**config.mk**
```make
export PLATFORM = ihp-sg13g2
export DESIGN_NAME = grid_scan_controller
export DESIGN_NICKNAME = d
export VERILOG_FILES = /design/src/rtl/grid_scan_controller.sv
export SDC_FILE = /design/constraint.sdc
export NUM_CORES = 1
export LEC_CHECK = 0
export BUFFER_PORTS_ARGS = -buffer_cell sg13g2_buf_2
export CORE_UTILIZATION = 57
export CTS_CLUSTER_SIZE = 7
export DETAILED_ROUTE_END_ITERATION = 10
export PLACE_DENSITY = 0.91
export SLEW_MARGIN = 0
export SYNTH_ARGS = -nofsm -noshare
export SYNTH_HDL_FRONTEND = slang
export SYNTH_SLANG_ARGS = --single-unit
```
**constraint.sdc**
```tcl
create_clock -name clock -period 1.6 [get_ports clock]
set_input_delay 0 -clock clock [delete_from_list [all_inputs] [get_ports clock]]
set_output_delay 0 -clock clock [all_outputs]
set_load 0.1 [all_outputs]
```
**src/rtl/grid_scan_controller.sv**
```systemverilog
// Grid RAM sequencer: a start press clears every row, then rows are read back through a
// fixed-latency RAM port and streamed out over valid/ready with full-row and end-of-frame flags.
module grid_scan_controller #(
    parameter int unsigned GRID_COLS    = 10,
    parameter int unsigned GRID_ROWS    = 20,
    parameter int unsigned ADDR_W       = 8,
    parameter int unsigned READ_LATENCY = 1,
    parameter logic [3:0]  START_CODE   = 4'h4,
    parameter bit          CONTINUOUS   = 1'b1
) (
    input  logic                 clock,
    input  logic                 reset_n,
    input  logic [3:0]           controller_in,
    input  logic [GRID_COLS-1:0] grid_data_in,
    output logic [ADDR_W-1:0]    grid_address,
    output logic                 grid_wr_en,
    output logic [GRID_COLS-1:0] grid_wr_data,
    output logic                 game_reset,
    output logic [GRID_COLS-1:0] row_data,
    output logic [ADDR_W-1:0]    row_index,
    output logic                 row_valid,
    input  logic                 row_ready,
    output logic                 row_full,
    output logic                 frame_done,
    output logic                 busy
);
    typedef enum logic [2:0] {
        S_IDLE  = 3'd0,
        S_CLEAR = 3'd1,
        S_ADDR  = 3'd2,
        S_WAIT  = 3'd3,
        S_DATA  = 3'd4,
        S_HOLD  = 3'd5
    } state_t;

    localparam logic [ADDR_W-1:0] LAST_ROW = ADDR_W'(GRID_ROWS - 1);
    localparam logic [ADDR_W-1:0] ADDR_ONE = ADDR_W'(1);
    localparam logic [2:0]        LAT_LOAD = 3'(READ_LATENCY);

    state_t                state_q, state_d;
    logic                  start_prev_q;
    logic [ADDR_W-1:0]     addr_q, addr_d;
    logic                  wr_en_q, wr_en_d;
    logic                  game_reset_q, game_reset_d;
    logic [GRID_COLS-1:0]  row_data_q, row_data_d;
    logic [ADDR_W-1:0]     row_index_q, row_index_d;
    logic                  row_valid_q, row_valid_d;
    logic                  row_full_q, row_full_d;
    logic                  frame_done_q, frame_done_d;
    logic                  busy_q, busy_d;
    logic [2:0]            lat_cnt_q, lat_cnt_d;

    logic start_s, start_acc_s, last_row_s, handshake_s;

    assign start_s     = (controller_in == START_CODE);
    assign start_acc_s = start_s & ~start_prev_q;
    assign last_row_s  = (addr_q == LAST_ROW);
    assign handshake_s = row_valid_q & row_ready;

    // State and registered-output flops.
    always_ff @(posedge clock or negedge reset_n) begin
        if (!reset_n) begin
            state_q      <= S_IDLE;
            start_prev_q <= 1'b0;
            addr_q       <= {ADDR_W{1'b0}};
            wr_en_q      <= 1'b0;
            game_reset_q <= 1'b0;
            row_data_q   <= {GRID_COLS{1'b0}};
            row_index_q  <= {ADDR_W{1'b0}};
            row_valid_q  <= 1'b0;
            row_full_q   <= 1'b0;
            frame_done_q <= 1'b0;
            busy_q       <= 1'b0;
            lat_cnt_q    <= 3'd0;
        end else begin
            state_q      <= state_d;
            start_prev_q <= start_s;
            addr_q       <= addr_d;
            wr_en_q      <= wr_en_d;
            game_reset_q <= game_reset_d;
            row_data_q   <= row_data_d;
            row_index_q  <= row_index_d;
            row_valid_q  <= row_valid_d;
            row_full_q   <= row_full_d;
            frame_done_q <= frame_done_d;
            busy_q       <= busy_d;
            lat_cnt_q    <= lat_cnt_d;
        end
    end

    // Next-state logic; a fresh start press overrides every state.
    always_comb begin
        state_d = state_q;
        if (start_acc_s) begin
            state_d = S_CLEAR;
        end else begin
            case (state_q)
                S_IDLE:  state_d = S_IDLE;
                S_CLEAR: state_d = last_row_s ? S_ADDR : S_CLEAR;
                S_ADDR:  state_d = S_WAIT;
                S_WAIT:  state_d = (lat_cnt_q == 3'd1) ? S_DATA : S_WAIT;
                S_DATA:  state_d = S_HOLD;
                S_HOLD: begin
                    if (handshake_s) begin
                        if (last_row_s) begin
                            state_d = (CONTINUOUS != 1'b0) ? S_ADDR : S_IDLE;
                        end else begin
                            state_d = S_ADDR;
                        end
                    end else begin
                        state_d = S_HOLD;
                    end
                end
                default: state_d = S_IDLE;
            endcase
        end
    end

    // Output/datapath next values; the address only moves in CLEAR or on a row handshake.
    always_comb begin
        addr_d       = addr_q;
        wr_en_d      = 1'b0;
        game_reset_d = 1'b0;
        row_data_d   = row_data_q;
        row_index_d  = row_index_q;
        row_valid_d  = row_valid_q;
        row_full_d   = row_full_q;
        frame_done_d = 1'b0;
        lat_cnt_d    = lat_cnt_q;
        if (start_acc_s) begin
            game_reset_d = 1'b1;
            row_valid_d  = 1'b0;
            addr_d       = {ADDR_W{1'b0}};
            wr_en_d      = 1'b1;
        end else begin
            case (state_q)
                S_IDLE:  row_valid_d = 1'b0;
                S_CLEAR: begin
                    if (last_row_s) begin
                        addr_d  = {ADDR_W{1'b0}};
                        wr_en_d = 1'b0;
                    end else begin
                        addr_d  = addr_q + ADDR_ONE;
                        wr_en_d = 1'b1;
                    end
                end
                S_ADDR:  lat_cnt_d = LAT_LOAD;
                S_WAIT:  lat_cnt_d = lat_cnt_q - 3'd1;
                S_DATA: begin
                    row_data_d  = grid_data_in;
                    row_index_d = addr_q;
                    row_full_d  = &grid_data_in;
                    row_valid_d = 1'b1;
                end
                S_HOLD: begin
                    if (handshake_s) begin
                        row_valid_d = 1'b0;
                        if (last_row_s) begin
                            frame_done_d = 1'b1;
                            addr_d       = {ADDR_W{1'b0}};
                        end else begin
                            addr_d = addr_q + ADDR_ONE;
                        end
                    end else begin
                        row_valid_d = 1'b1;
                    end
                end
                default: begin
                    addr_d      = {ADDR_W{1'b0}};
                    row_valid_d = 1'b0;
                end
            endcase
        end
        busy_d = (state_d != S_IDLE);
    end

    assign grid_address = addr_q;
    assign grid_wr_en   = wr_en_q;
    assign grid_wr_data = {GRID_COLS{1'b0}};
    assign game_reset   = game_reset_q;
    assign row_data     = row_data_q;
    assign row_index    = row_index_q;
    assign row_valid    = row_valid_q;
    assign row_full     = row_full_q;
    assign frame_done   = frame_done_q;
    assign busy         = busy_q;

endmodule

```
# ---- Word level (Yosys, flattened, before mapping)
# Cells that the tools add are included.
dict set report totals {
  in_bits 17
  regBits 39
  out_inout_bits 42
  wordCells 59
}
dict set report classes {
  bitwise 4
  n_eq_ne 11
  mux 21
  add_sub_neg 2
  n_reduce_logical 9
}
# cell n
set ops {}
lappend ops {{two-way mux 8 bit} 3}
lappend ops {{one-hot mux 8 bit (3 select lines)} 1}
lappend ops {{one-hot mux 3 bit (5 select lines)} 1}
lappend ops {{two-way mux 1 bit} 10}
lappend ops {{AND reduction 10 bit} 1}
lappend ops {{two-way mux 3 bit} 3}
lappend ops {{adder 8 x 1 -> 8 bit (second input constant)} 1}
lappend ops {{equality test 8 x 5 -> 1 bit (second input constant)} 1}
lappend ops {{equality test 3 x 1 -> 1 bit (second input constant)} 2}
lappend ops {{equality test 3 x 2 -> 1 bit (second input constant)} 2}
lappend ops {{equality test 3 bit (second input constant)} 2}
lappend ops {{one-hot mux 3 bit (2 select lines)} 1}
lappend ops {{AND reduction 2 bit} 3}
lappend ops {{equality test 4 x 3 -> 1 bit (second input constant)} 1}
lappend ops {{inequality test 2 x 1 -> 1 bit (second input constant)} 2}
lappend ops {{OR reduction 4 bit} 1}
lappend ops {{zero test 3 bit} 1}
lappend ops {{inequality test 3 bit (second input constant)} 1}
lappend ops {{one-hot mux 1 bit (3 select lines)} 1}
lappend ops {{nonzero test 3 bit} 1}
lappend ops {{OR reduction 3 bit} 1}
lappend ops {{subtractor 3 x 1 -> 3 bit (second input constant)} 1}
lappend ops {{bitwise AND 1 bit} 2}
lappend ops {{two-way mux 2 bit} 1}
lappend ops {{2 further kinds} 3}

# ---- Logic depth before layout (Yosys ltp)
# Gate-level depths: netlist (run 1).
dict set report depth {
  depth_word 5
  depth_mapped 8
  ltp_nobuf 5
}

# ---- Worst setup path before layout (run 1)
# OpenSTA, ideal clock, no wires.
dict set report synth_timing {
  kind {register -> register}
  start {reg addr_q[1] (netlist: grid_address[1])}
  end {reg state_q[0]}
  required_time_ns 1.479
  arrival_ns 1.260
  path_stages_with_launch 6
  path_buffers 1
  setup_slack_ns 0.218
  period_less_slack_ns 1.382
  setup_ns 0.121
  path_cell_list {dfrbpq_1 -> buf_8 -> nand3b_1 -> or4_1 -> a21o_1 -> or3_1}
}
dict set report synth_between {
  elab_chain_len 4
}
# item line_no
set synth_rtl {}
lappend synth_rtl {{start, declared} 42} ;# logic [ADDR_W-1:0] addr_q, addr_d;
lappend synth_rtl {{start signal, assigned} 65} ;# addr_q <= {ADDR_W{1'b0}};
lappend synth_rtl {{start signal, assigned} 78} ;# addr_q <= addr_d;
lappend synth_rtl {{equality test 8 x 5 -> 1 bit} 57} ;# assign last_row_s = (addr_q == LAST_ROW);
lappend synth_rtl {{two-way mux 2 bit} 99} ;# S_CLEAR: state_d = last_row_s ? S_ADDR : S_CLEAR;
lappend synth_rtl {{one-hot mux 3 bit (5 select lines)} 97} ;# case (state_q)
lappend synth_rtl {{two-way mux 3 bit} 94} ;# if (start_acc_s) begin
lappend synth_rtl {{via state_d[0]} 40} ;# state_t state_q, state_d;
lappend synth_rtl {{end signal, assigned} 76} ;# state_q <= state_d;
lappend synth_rtl {{end, declared} 40}
# The timed path passes the listed nets, and every way through them passes these cells.
# A chain may end at the register's enable or synchronous reset.

# ---- Final worst setup path (run 1)
dict set report layout_timing {
  start {reg state_q[0]}
  end {reg busy_q (netlist: busy)}
}
dict set report layout_between {
  elab_chain_len 4
  word_cells_on_any_way 8
  classes_between {5 x eq/ne; 2 x mux; 1 x reduce/logical}
}
# item line_no
set layout_rtl {}
lappend layout_rtl {{equality test 3 bit (tied with other cells)} 97}
lappend layout_rtl {{one-hot mux 3 bit (5 select lines) (*)} 97}
lappend layout_rtl {{two-way mux 3 bit (*)} 94}
lappend layout_rtl {{nonzero test 3 bit (*)} 174} ;# busy_d = (state_d != S_IDLE);
lappend layout_rtl {{via busy_d} 50} ;# logic busy_q, busy_d;
lappend layout_rtl {{end signal, assigned} 86} ;# busy_q <= busy_d;
lappend layout_rtl {{end, declared} 50}
# The timed path passes the listed nets; every way through them passes the cells marked *.

==> impl_metrics.toml, run 1 <==
[critical_path]
crit_start = "state_q[0]$_DFF_PN0_"
startpoint_type = "flip-flop"
end_kind = "flip-flop"
critPathMaxFanout = 7
reg2reg_slack_ps = 370
crit_arrival_ps = 1310
r2r_cells = 6
r2r_end = "busy$_DFF_PN0_"
required_ps = 1680
critPathTopFamily = "buffers and inverters"
reg2reg_from = "state_q[0]$_DFF_PN0_"
path_class = "flip-flop to flip-flop"
cpMostUsedCell = "buf_1"
slowest_delay_ps = 230
critical_path_buf_inv_count = 2
crit_path_cell_trace = "buf_1 -> buf_1 -> and2_1 -> a21oi_1 -> a221oi_1 -> nand4_1"
crit_slowest_cell = "dfrbpq_1"

[sta]
tightest_slew_ps = 380.8
slew_headroom_pct = 84.81
setup_viol = 0
fin_tns_setup_ps = 0
rsz0062_at_grt = "false"
post-route-period-util_pct = 77.08
hold_viol_final = 0
fin_crit_ps = 1233
slew_viol_final = 0
setup_slack_ps = 366.8
timing.fmax_ghz = 0.8109
clock_skew_ps = 2.701
drv_fanout = 0

[clock_network]
path_clk_slew_ps = 40
clk_latency_ps = 220
tritoncts = "built"
cts-htree-levels = 3
clockBufferDepth = 2
cts_resized = 0
cts.sinks = 39
clock-root-buffer = "buf_4"
post-cts-setup-buffer-count = 0
hold_buffers = 12
cts-buffers-inserted = 9

[yosys]
synthCells = 197
syn_area_mm2 = 0.003634
ys_seq_area_share_pct = 52.57
synth_warnings = 1
synthFlopType = "dfrbpq_1"
yosysUniqueCellTypes = 30
synth_area_per_cell_um2 = 18.45
ys_ff_latch = 39

[hold_path]
hold_path.class = "primary input to asynchronous set/reset pin"

[final_layout]
syn2layout_area_growth_pct = 21.27
nNetsFinal = 293
fillers = 253
final_core_util_pct = 73.61
diodes = 0
layout-drive-gt1-share_pct = 22.55
fin_cells = 275
seq_area_mm2 = 0.001911
multi_input_area_mm2 = 0.001428

[drt]
first_pass_iters = 4
first_iter_violations = 162
metal3_length_um = 2859
wirelength_um = 7171
wl_metal2_um = 3987
wl_metal4_um = 302
wire_per_inst_um = 26.08
ant_nets = 0
vias = 1694
drt-vias-per-instance = 6.160
drcViolationCount = 0

[global_routing]
grt_pass1_vias = 1766
gr-max-usage-layer = "Metal2"
grt_pass1_wl_um = 11360
use_metal4_pct = 0.5130
grt_max_degree = 9
antenna_found_initial = 0
metal2_usage_pct = 22.02
metal3_usage_pct = 11.05
grt_use_total_pct = 8.047
overflow = 0

[floorplanning]
fp.dieW_um = 114.9
coreArea_mm2 = 0.005988
die-height_um = 114.9
start_util_pct = 60.70
nWellTaps = 0
ioPinCount = 59
fp-row-count = 20
die_area_mm2 = 0.01319

[pwr]
peakVddDrop_mv = 8.852
p_per_area_mw_per_mm2 = 966.8
finalPower_w = 0.004261
power_leakage_nw = 130.0

[placement]
pre_cts_ws_ps = 412.6
io_buffers = 48
dp_hpwl_um = 5233
place.gp.congestion = 0.4913
place_inst = 253

[run_status]
status = "finished clean"

[flow_run]
maxCapViolCount = 0
power by group:
group	switching, W	total (W)	internal (W)
Combinational	0.00142	0.00192	0.000504
Sequential	0.000153	0.00192	0.00177
Clock	0.000206	0.000414	0.000208
metal layers:
layer	share of wire, %	vias to the layer above
Metal1	-	870
Metal3	40	50
Metal4	4.2	3
Metal2	56	771
Metal5	0.31	-
per-stage QoR:
step                      area, um2  hold WS (ps)
after floorplan                3700         57.90
after global placement         4075         129.9
after detailed placement       4075         130.3
after CTS                      4407         18.04
after global routing           4407         7.779
final                          4407         27.72
worst max path at each step:
stage	end	slack (ps)	cells past startpoint
after floorplan	state_q[0]$_DFF_PN0_	220	5
after global placement	busy$_DFF_PN0_	450	6
after detailed placement	busy$_DFF_PN0_	410	6
after CTS	busy$_DFF_PN0_	400	6
after global routing	busy$_DFF_PN0_	260	6
final	busy$_DFF_PN0_	370	6
synthesized netlist by cell type (all sizes together) (2+ instances only):
library cell   n  area (um2)
or4            5       72.58
nand4         12       130.6
a21oi         14       127.0
mux2          20       362.9
nand2b         5       45.36
nand2         10       72.58
nand3          3       27.22
inv            7       50.80
or2            3       27.22
nor3           7       70.76
a22oi          3       32.55
a21o           2       25.40
dfrbpq        39        1911
nor2          14       101.6
or3            2       25.40
nand3b         2       25.40
o21ai         11       99.79
a221oi         2       29.03
and2           5       45.36
nor2b          5       45.36
and3           2       25.40
nor4           2       21.77
buf           20       237.7
sequential cells by signal, summed over array words and instances (netlist names):
signal        flops
row_full          1
lat_cnt_q         3
start_prev_q      1
game_reset        1
state_q           3
row_data         10
row_valid         1
grid_wr_en        1
row_index         8
grid_address      8
busy              1
frame_done        1
logic make-up (layout without fill, tap and decap cells):
group | Yosys count | count (layout) | share of synthesized area (%)
simple gates | 78 | 78 | 20.67
buf+inv | 27 | 96 | 7.938
flops | 39 | 39 | 52.57
other cells | 1 | 10 | 0.1997
mux | 20 | 20 | 9.985
compound gates | 32 | 32 | 8.634
area by class of cell:
cell class	instances	share of cell area, %
Clock buffer	9	2.964
Timing Repair Buffer	79	18.36
Inverter	7	1.153
Clock inverter	1	0.1235
Sequential cell	39	43.35
Multi-Input combinational cell	130	32.40
Tie cell	10	1.647
placed cells by master (no fill, tap or decap), drive strengths merged:
cell type,Yosys,final
nand4,12,12
or3,2,2
a21oi,14,14
nand2b,5,5
a21o,2,2
inv,7,8
nand3,3,3
a22oi,3,3
and3,2,2
nor3,7,7
o21ai,11,11
or2,3,3
or4,5,5
buf,20,76
dlygate4sd3,0,12
tielo,1,10
nor4,2,2
nand2,10,10
mux2,20,20
nor2,14,14
dfrbpq,39,39
a221oi,2,2
nor2b,5,5
nand3b,2,2
and4,1,1
and2,5,5
Power figures use the tool's default switching activity.
==> run 2: changes to the inputs <==
--- a/config.mk
+++ b/config.mk
@@ -6,10 +6,10 @@
 export NUM_CORES = 1
 export LEC_CHECK = 0
 export BUFFER_PORTS_ARGS = -buffer_cell sg13g2_buf_2
-export CORE_UTILIZATION = 57
+export CORE_UTILIZATION = 48
 export CTS_CLUSTER_SIZE = 7
 export DETAILED_ROUTE_END_ITERATION = 10
-export PLACE_DENSITY = 0.91
+export PLACE_DENSITY = 0.82
 export SLEW_MARGIN = 0
 export SYNTH_ARGS = -nofsm -noshare
 export SYNTH_HDL_FRONTEND = slang
==> constraint.sdc (replaced) <==
create_clock -name clock -period 1.09 [get_ports clock]
set_input_delay 0 -clock clock [delete_from_list [all_inputs] [get_ports clock]]
set_output_delay 0 -clock clock [all_outputs]
set_load 0.1 [all_outputs]
==> run 2 against run 1 <==
Non-clock buffer count grew 8. Highest routed layer is now Metal4. Global-route usage shrank 0.90 points. Clock-buffer cell count grew 6. Combinational power grew 48%. Worst setup slack lost 290 ps. Clock power grew 71%. Wire length grew 2.4%. Core utilization shrank 11 points. Critical path depth grew 1. Design area grew 2.6%.
==> impl_metrics.toml, run 2 (synthesized netlist as in run 1, its figures left out) <==
[floorplanning]
coreArea_mm2 = 0.007185
start_util_pct = 50.58
fp.dieW_um = 122.0
nWellTaps = 0
ioPinCount = 59
fp-row-count = 22
die-height_um = 122.0
die_area_mm2 = 0.01489

[clock_network]
clockBufferDepth = 2
tritoncts = "built"
post-cts-setup-buffer-count = 0
clock-root-buffer = "buf_4"
cts-buffers-inserted = 9
cts-htree-levels = 3
cts.sinks = 39
clk_latency_ps = 230
path_clk_slew_ps = 40

[critical_path]
end_kind = "flip-flop"
reg2reg_slack_ps = 80
critical_path_buf_inv_count = 4
required_ps = 1190
startpoint_type = "primary input"
critPathTopFamily = "buffers and inverters"
critPathMaxFanout = 8
slowest_delay_ps = 350
path_class = "primary input to flip-flop"
crit_arrival_ps = 1120
crit_slowest_cell = "dlygate4sd3_1"
crit_path_cell_trace = "dlygate4sd3_1 -> buf_2 -> or4_1 -> inv_8 -> nor3_2 -> buf_4 -> mux2_1"

[global_routing]
grt_pass1_wl_um = 11600
use_metal4_pct = 0
antenna_found_initial = 0
grt_pass1_vias = 1750
gr-max-usage-layer = "Metal2"
grt_max_degree = 9
metal2_usage_pct = 18.81
grt_use_total_pct = 7.148
overflow = 0
metal3_usage_pct = 10.74

[final_layout]
final_cell_mix = "buf_2, dfrbpq_1, buf_1, mux2_1"
largest_reg_flops = 10
diodes = 0
syn2layout_area_growth_pct = 24.46
nNetsFinal = 301
final_common_cell = "buf_2"
fillers = 361
fin_cells = 289
layout-drive-gt1-share_pct = 26.30

[pwr]
p_per_area_mw_per_mm2 = 1415
peakVddDrop_mv = 8.707
power_frac_clock_pct = 11.0
p_switching_w = 0.002642
internal_power_w = 0.003758
finalPower_w = 0.006401
switching_share_pct = 41.28
power_frac_comb_pct = 44.4
power_leakage_nw = 195.6
seqPwrFrac_pct = 44.6

[drt]
wirelength_um = 7342
drcViolationCount = 0
first_iter_violations = 152
wire_per_inst_um = 25.40
first_pass_iters = 4
ant_nets = 0
vias = 1666
drt-vias-per-instance = 5.765

[hold_path]
hold_path.class = "primary input to flip-flop"

[sta]
drv_fanout = 0
fin_crit_ps = 1015
hold_viol_final = 0
fin_tns_setup_ps = 0
tightest_slew_ps = 224.0
rsz0062_at_grt = "false"
slew_headroom_pct = 91.07
clock_skew_ps = 9.947
slew_viol_final = 0
timing.fmax_ghz = 0.9848
post-route-period-util_pct = 93.16
setup_viol = 0

[placement]
dp_hpwl_um = 5334
place.gp.congestion = 0.4931
io_buffers = 48
place_inst = 260

[flow_run]
maxCapViolCount = 0

[run_status]
status = "finished clean"
[run 2: cell count changes in the layout (fill, tap and decap cells not counted), moves of 2 or more]
cell      change
buf_1        +11
dfrbpq_1     -11
dfrbpq_2     +11
buf_2         +3
buf_8         -2
[run 2: final cells by class]
type,count,area (um2),share of cell area [%]
flip-flops and latches,39,1931,42.68
multi-input cells,130,1433,31.69
clock buffers,15,174.2,3.851
inverters,7,50.80,1.123
tie cells,10,72.58,1.604
clock inverters,1,5.443,0.1203
repair buffers,87,856.4,18.93
[run 2: metrics by stage]
step	setup slack [ps]	instance area [um2]	util, %	hold slack (ps)
global route	2.824	4523	62.95	94.34
CTS	52.62	4487	62.45	10.46
detailed placement	66.42	4111	57.22	133.0
finish	74.54	4523	62.95	109.6
floorplan	-69.21	3730	-	57.90
global placement	86.71	4111	57.22	124.2
[run 2: power by group through the flow]
stage	clock network, W	logic, W	registers, W
after global placement	0	0.00276	0.00285
after floorplan	0	0.00103	0.00410
after detailed placement	0	0.00278	0.00288
after global routing	0.000780	0.00301	0.00290
after CTS	0.000719	0.00282	0.00285
final	0.000706	0.00284	0.00285
[run 2: timing repair]
item,in CTS,in global routing
hold buffers,12,1
setup endpoints to repair,0,19
endpoints found under the hold margin,11,4
gates resized for setup,0,5
[run 2: metal layers]
| metal | vias up | wire length (um) |
|---|---|---|
| Metal1 | 893 | - |
| Metal2 | 751 | 4194 |
| Metal3 | 22 | 3020 |
| Metal4 | 0 | 127 |
| Metal5 | - | 0 |
[run 2: final timing paths]
kind,to,from,cells past startpoint
hold reg to reg,lat_cnt_q[0]$_DFFE_PN0P_,lat_cnt_q[0]$_DFFE_PN0P_,2
hold / removal,frame_done$_DFF_PN0_,row_ready,4
max in group asynchronous,grid_wr_en$_DFF_PN0_,reset_n,4
min in group asynchronous,grid_address[1]$_DFFE_PN0P_,reset_n,2
setup reg to reg,grid_address[6]$_DFFE_PN0P_,state_q[1]$_DFF_PN0_,5
setup / recovery,row_data[8]$_DFFE_PN0P_,controller_in[0],7
[run 2: tightest hold or removal path, cell delays in order]
cell and delay (ps):
buf_2 70, and2_1 100, nand2_1 70, nor4_1 60
==> run 3: changes to the inputs <==
--- a/config.mk
+++ b/config.mk
@@ -5,11 +5,13 @@
 export SDC_FILE = /design/constraint.sdc
 export NUM_CORES = 1
 export LEC_CHECK = 0
+export ABC_AREA = 1
 export BUFFER_PORTS_ARGS = -buffer_cell sg13g2_buf_2
-export CORE_UTILIZATION = 48
+export CORE_UTILIZATION = 47
 export CTS_CLUSTER_SIZE = 7
 export DETAILED_ROUTE_END_ITERATION = 10
-export PLACE_DENSITY = 0.82
+export PLACE_DENSITY = 0.81
+export REMOVE_ABC_BUFFERS = 1
 export SLEW_MARGIN = 0
 export SYNTH_ARGS = -nofsm -noshare
 export SYNTH_HDL_FRONTEND = slang
==> run 3 against run 2 <==
Combinational power is 3% higher. Clock power down 13%. First-iteration DRC count down 46%. Total power is 0.58% higher. Register-to-register slack got worse by 30 ps. Critical path depth increased by 3. Clock-buffer cell count down 6. Flip-flop and latch count is the same. Wire length shrank 5.6%. Fmax down 3.8%. Die area down 3.7%. Core utilization decreased by 1.4 points. Critical path type unchanged.
==> impl_metrics.toml, run 3 <==
[global_routing]
antenna_found_initial = 0
overflow = 0
grt_pass1_wl_um = 10530
grt_use_total_pct = 6.841
grt_max_degree = 9
grt_pass1_vias = 1546

[final_layout]
final_cell_mix = "buf_2, dfrbpq_1, nand2_1, nor2_1, inv_1"
multi_input_area_mm2 = 0.001165
seq_area_mm2 = 0.001912
fin_cells = 280
fillers = 360
diodes = 0
largest_reg_flops = 10
final_core_util_pct = 61.60
syn2layout_area_growth_pct = 28.16
layout-drive-gt1-share_pct = 31.79
nNetsFinal = 298
final_common_cell = "buf_2"

[sta]
hold_viol_final = 0
slew_viol_final = 0
setup_viol = 0
tightest_slew_ps = 241.2
fin_crit_ps = 1056
timing.fmax_ghz = 0.9470
slew_headroom_pct = 90.38
setup_slack_ps = 33.99
post-route-period-util_pct = 96.88
drv_fanout = 0
clock_skew_ps = 3.583

[yosys]
synthFlopType = "dfrbpq_1"
synth_xor_area_share_pct = 0.8598
synthMuxAreaShare_pct = 6.985
synth.area.top_cells = "dfrbpq_1, mux2_1, nand2_1"
ys_seq_area_share_pct = 56.58
synthCells = 191
synth_comb_area_leader = "simple AND/OR/NAND/NOR gates"
yosysUniqueCellTypes = 27
ys_ff_latch = 39
synth_common_cells = "dfrbpq_1, nand2_1, nor2_1"
synth_compound_area_share_pct = 5.105
syn_area_mm2 = 0.003377
yosysTopAreaCell = "dfrbpq_1"
synthSimpleGateAreaFrac_pct = 21.12
yosysTopAreaCellShare_pct = 56.58
synth_area_per_cell_um2 = 17.68
synth_warnings = 1
synth.most_common_cell = "dfrbpq_1"

[critical_path]
slowest_delay_ps = 340
crit_slowest_cell = "dlygate4sd3_1"
cpMostUsedCell = "buf_2"
critPathTopFamily = "buffers and inverters"
startpoint_type = "primary input"
end_kind = "flip-flop"
path_class = "primary input to flip-flop"
critical_path_buf_inv_count = 6
crit_path_cell_trace = "dlygate4sd3_1 -> buf_2 -> nor2_2 -> nand3_1 -> buf_8 -> buf_4 -> inv_8 -> nor2b_2 -> buf_2 -> mux2_1"
crit_arrival_ps = 1160
critPathMaxFanout = 4
required_ps = 1190

[pwr]
p_per_area_mw_per_mm2 = 1488
power_leakage_nw = 199.0
peakVddDrop_mv = 9.787

[clock_network]
cts.sinks = 39
cts-htree-levels = 3
clock-root-buffer = "buf_4"
clockBufferDepth = 2
cts-buffers-inserted = 9
tritoncts = "built"
clk_latency_ps = 220
path_clk_slew_ps = 40

[run_status]
status = "finished clean"

[placement]
place_inst = 252
place.gp.congestion = 0.5018
dp_hpwl_um = 4841
io_buffers = 48
pre_cts_ws_ps = 55.69

[drt]
first_pass_iters = 4
highest_layer = "Metal4"
vias = 1530
ant_nets = 0
metal3_length_um = 2930
first_iter_violations = 82
wirelength_um = 6934
drt-vias-per-instance = 5.464
wl_metal2_um = 3806
drcViolationCount = 0
wire_per_inst_um = 24.76
wl_metal4_um = 197

[floorplanning]
nWellTaps = 0
die-height_um = 119.8
fp.dieW_um = 119.8
fp-row-count = 22
start_util_pct = 48.06
die_area_mm2 = 0.01434
coreArea_mm2 = 0.007025
ioPinCount = 59

[hold_path]
hold_path.class = "primary input to asynchronous set/reset pin"

[flow_run]
maxCapViolCount = 0
==> run 3: path summary, 6_finish.rpt <==
kind / start / endpoint / slack, ps / cells past startpoint
setup / recovery: controller_in[3] / row_data[0]$_DFFE_PN0P_ / 30 / 10
hold / removal: reset_n / state_q[1]$_DFF_PN0_ / 20 / 1
setup reg to reg: state_q[1]$_DFF_PN0_ / row_data[0]$_DFFE_PN0P_ / 50 / 4
hold reg to reg: row_index[7]$_DFFE_PN0P_ / row_index[7]$_DFFE_PN0P_ / 310 / 2
max in group asynchronous: reset_n / row_data[1]$_DFFE_PN0P_ / 710 / 3
min in group clock: row_ready / frame_done$_DFF_PN0_ / 60 / 4
==> run 3: layout make-up <==
type	instances	area share (%)
Clock buffer	9	3.019
Clock inverter	1	0.1258
Timing Repair Buffer	85	21.38
Multi-Input combinational cell	118	26.92
Sequential cell	39	44.19
Inverter	18	2.683
Tie cell	10	1.677
==> run 3: what timing repair did <==
action / in CTS / in global routing
endpoints found under the setup margin: 0 / 19
resized for setup: 0 / 11
setup buffers: 0 / 4
endpoints found under the hold margin: 11 / 0
hold buffers: 14 / 0
==> run 3: per-stage QoR <==
stage	cell area, um2	power, W	TNS (ps)	hold WS [ps]
6_report	4327	0.006438	0	16.64
3_3_place_gp	3870	0.005667	0	187.2
2_1_floorplan	3248	0.005055	-1213	97.01
5_1_grt	4327	0.006720	-26.04	1.541
3_5_place_dp	3870	0.005697	0	185.5
4_1_cts	4235	0.006334	0	16.13
==> run 3: per-layer routing <==
metal | up-vias | global-route usage, %
Metal1 | 809 | -
Metal2 | 688 | 18.07
Metal5 | - | 0
Metal3 | 33 | 10.24
Metal4 | 0 | 0
==> run 3: cells by family (layout without fill, tap and decap cells) <==
kind of cell           after synthesis  after routing
AND/OR/NAND/NOR                     84             84
flip-flops                          39             39
buffers and inverters               33            113
AO/OA/AOI/OAI                       19             19
multiplexers                        13             13
XOR/XNOR                             2              2
other                                1             10
==> run 3: power by group <==
group	switching, W	total, W	internal (W)
logic	0.00220	0.00293	0.000738
registers	0.000215	0.00289	0.00268
clock network	0.000308	0.000613	0.000305
total	0.00272	0.00644	0.00372
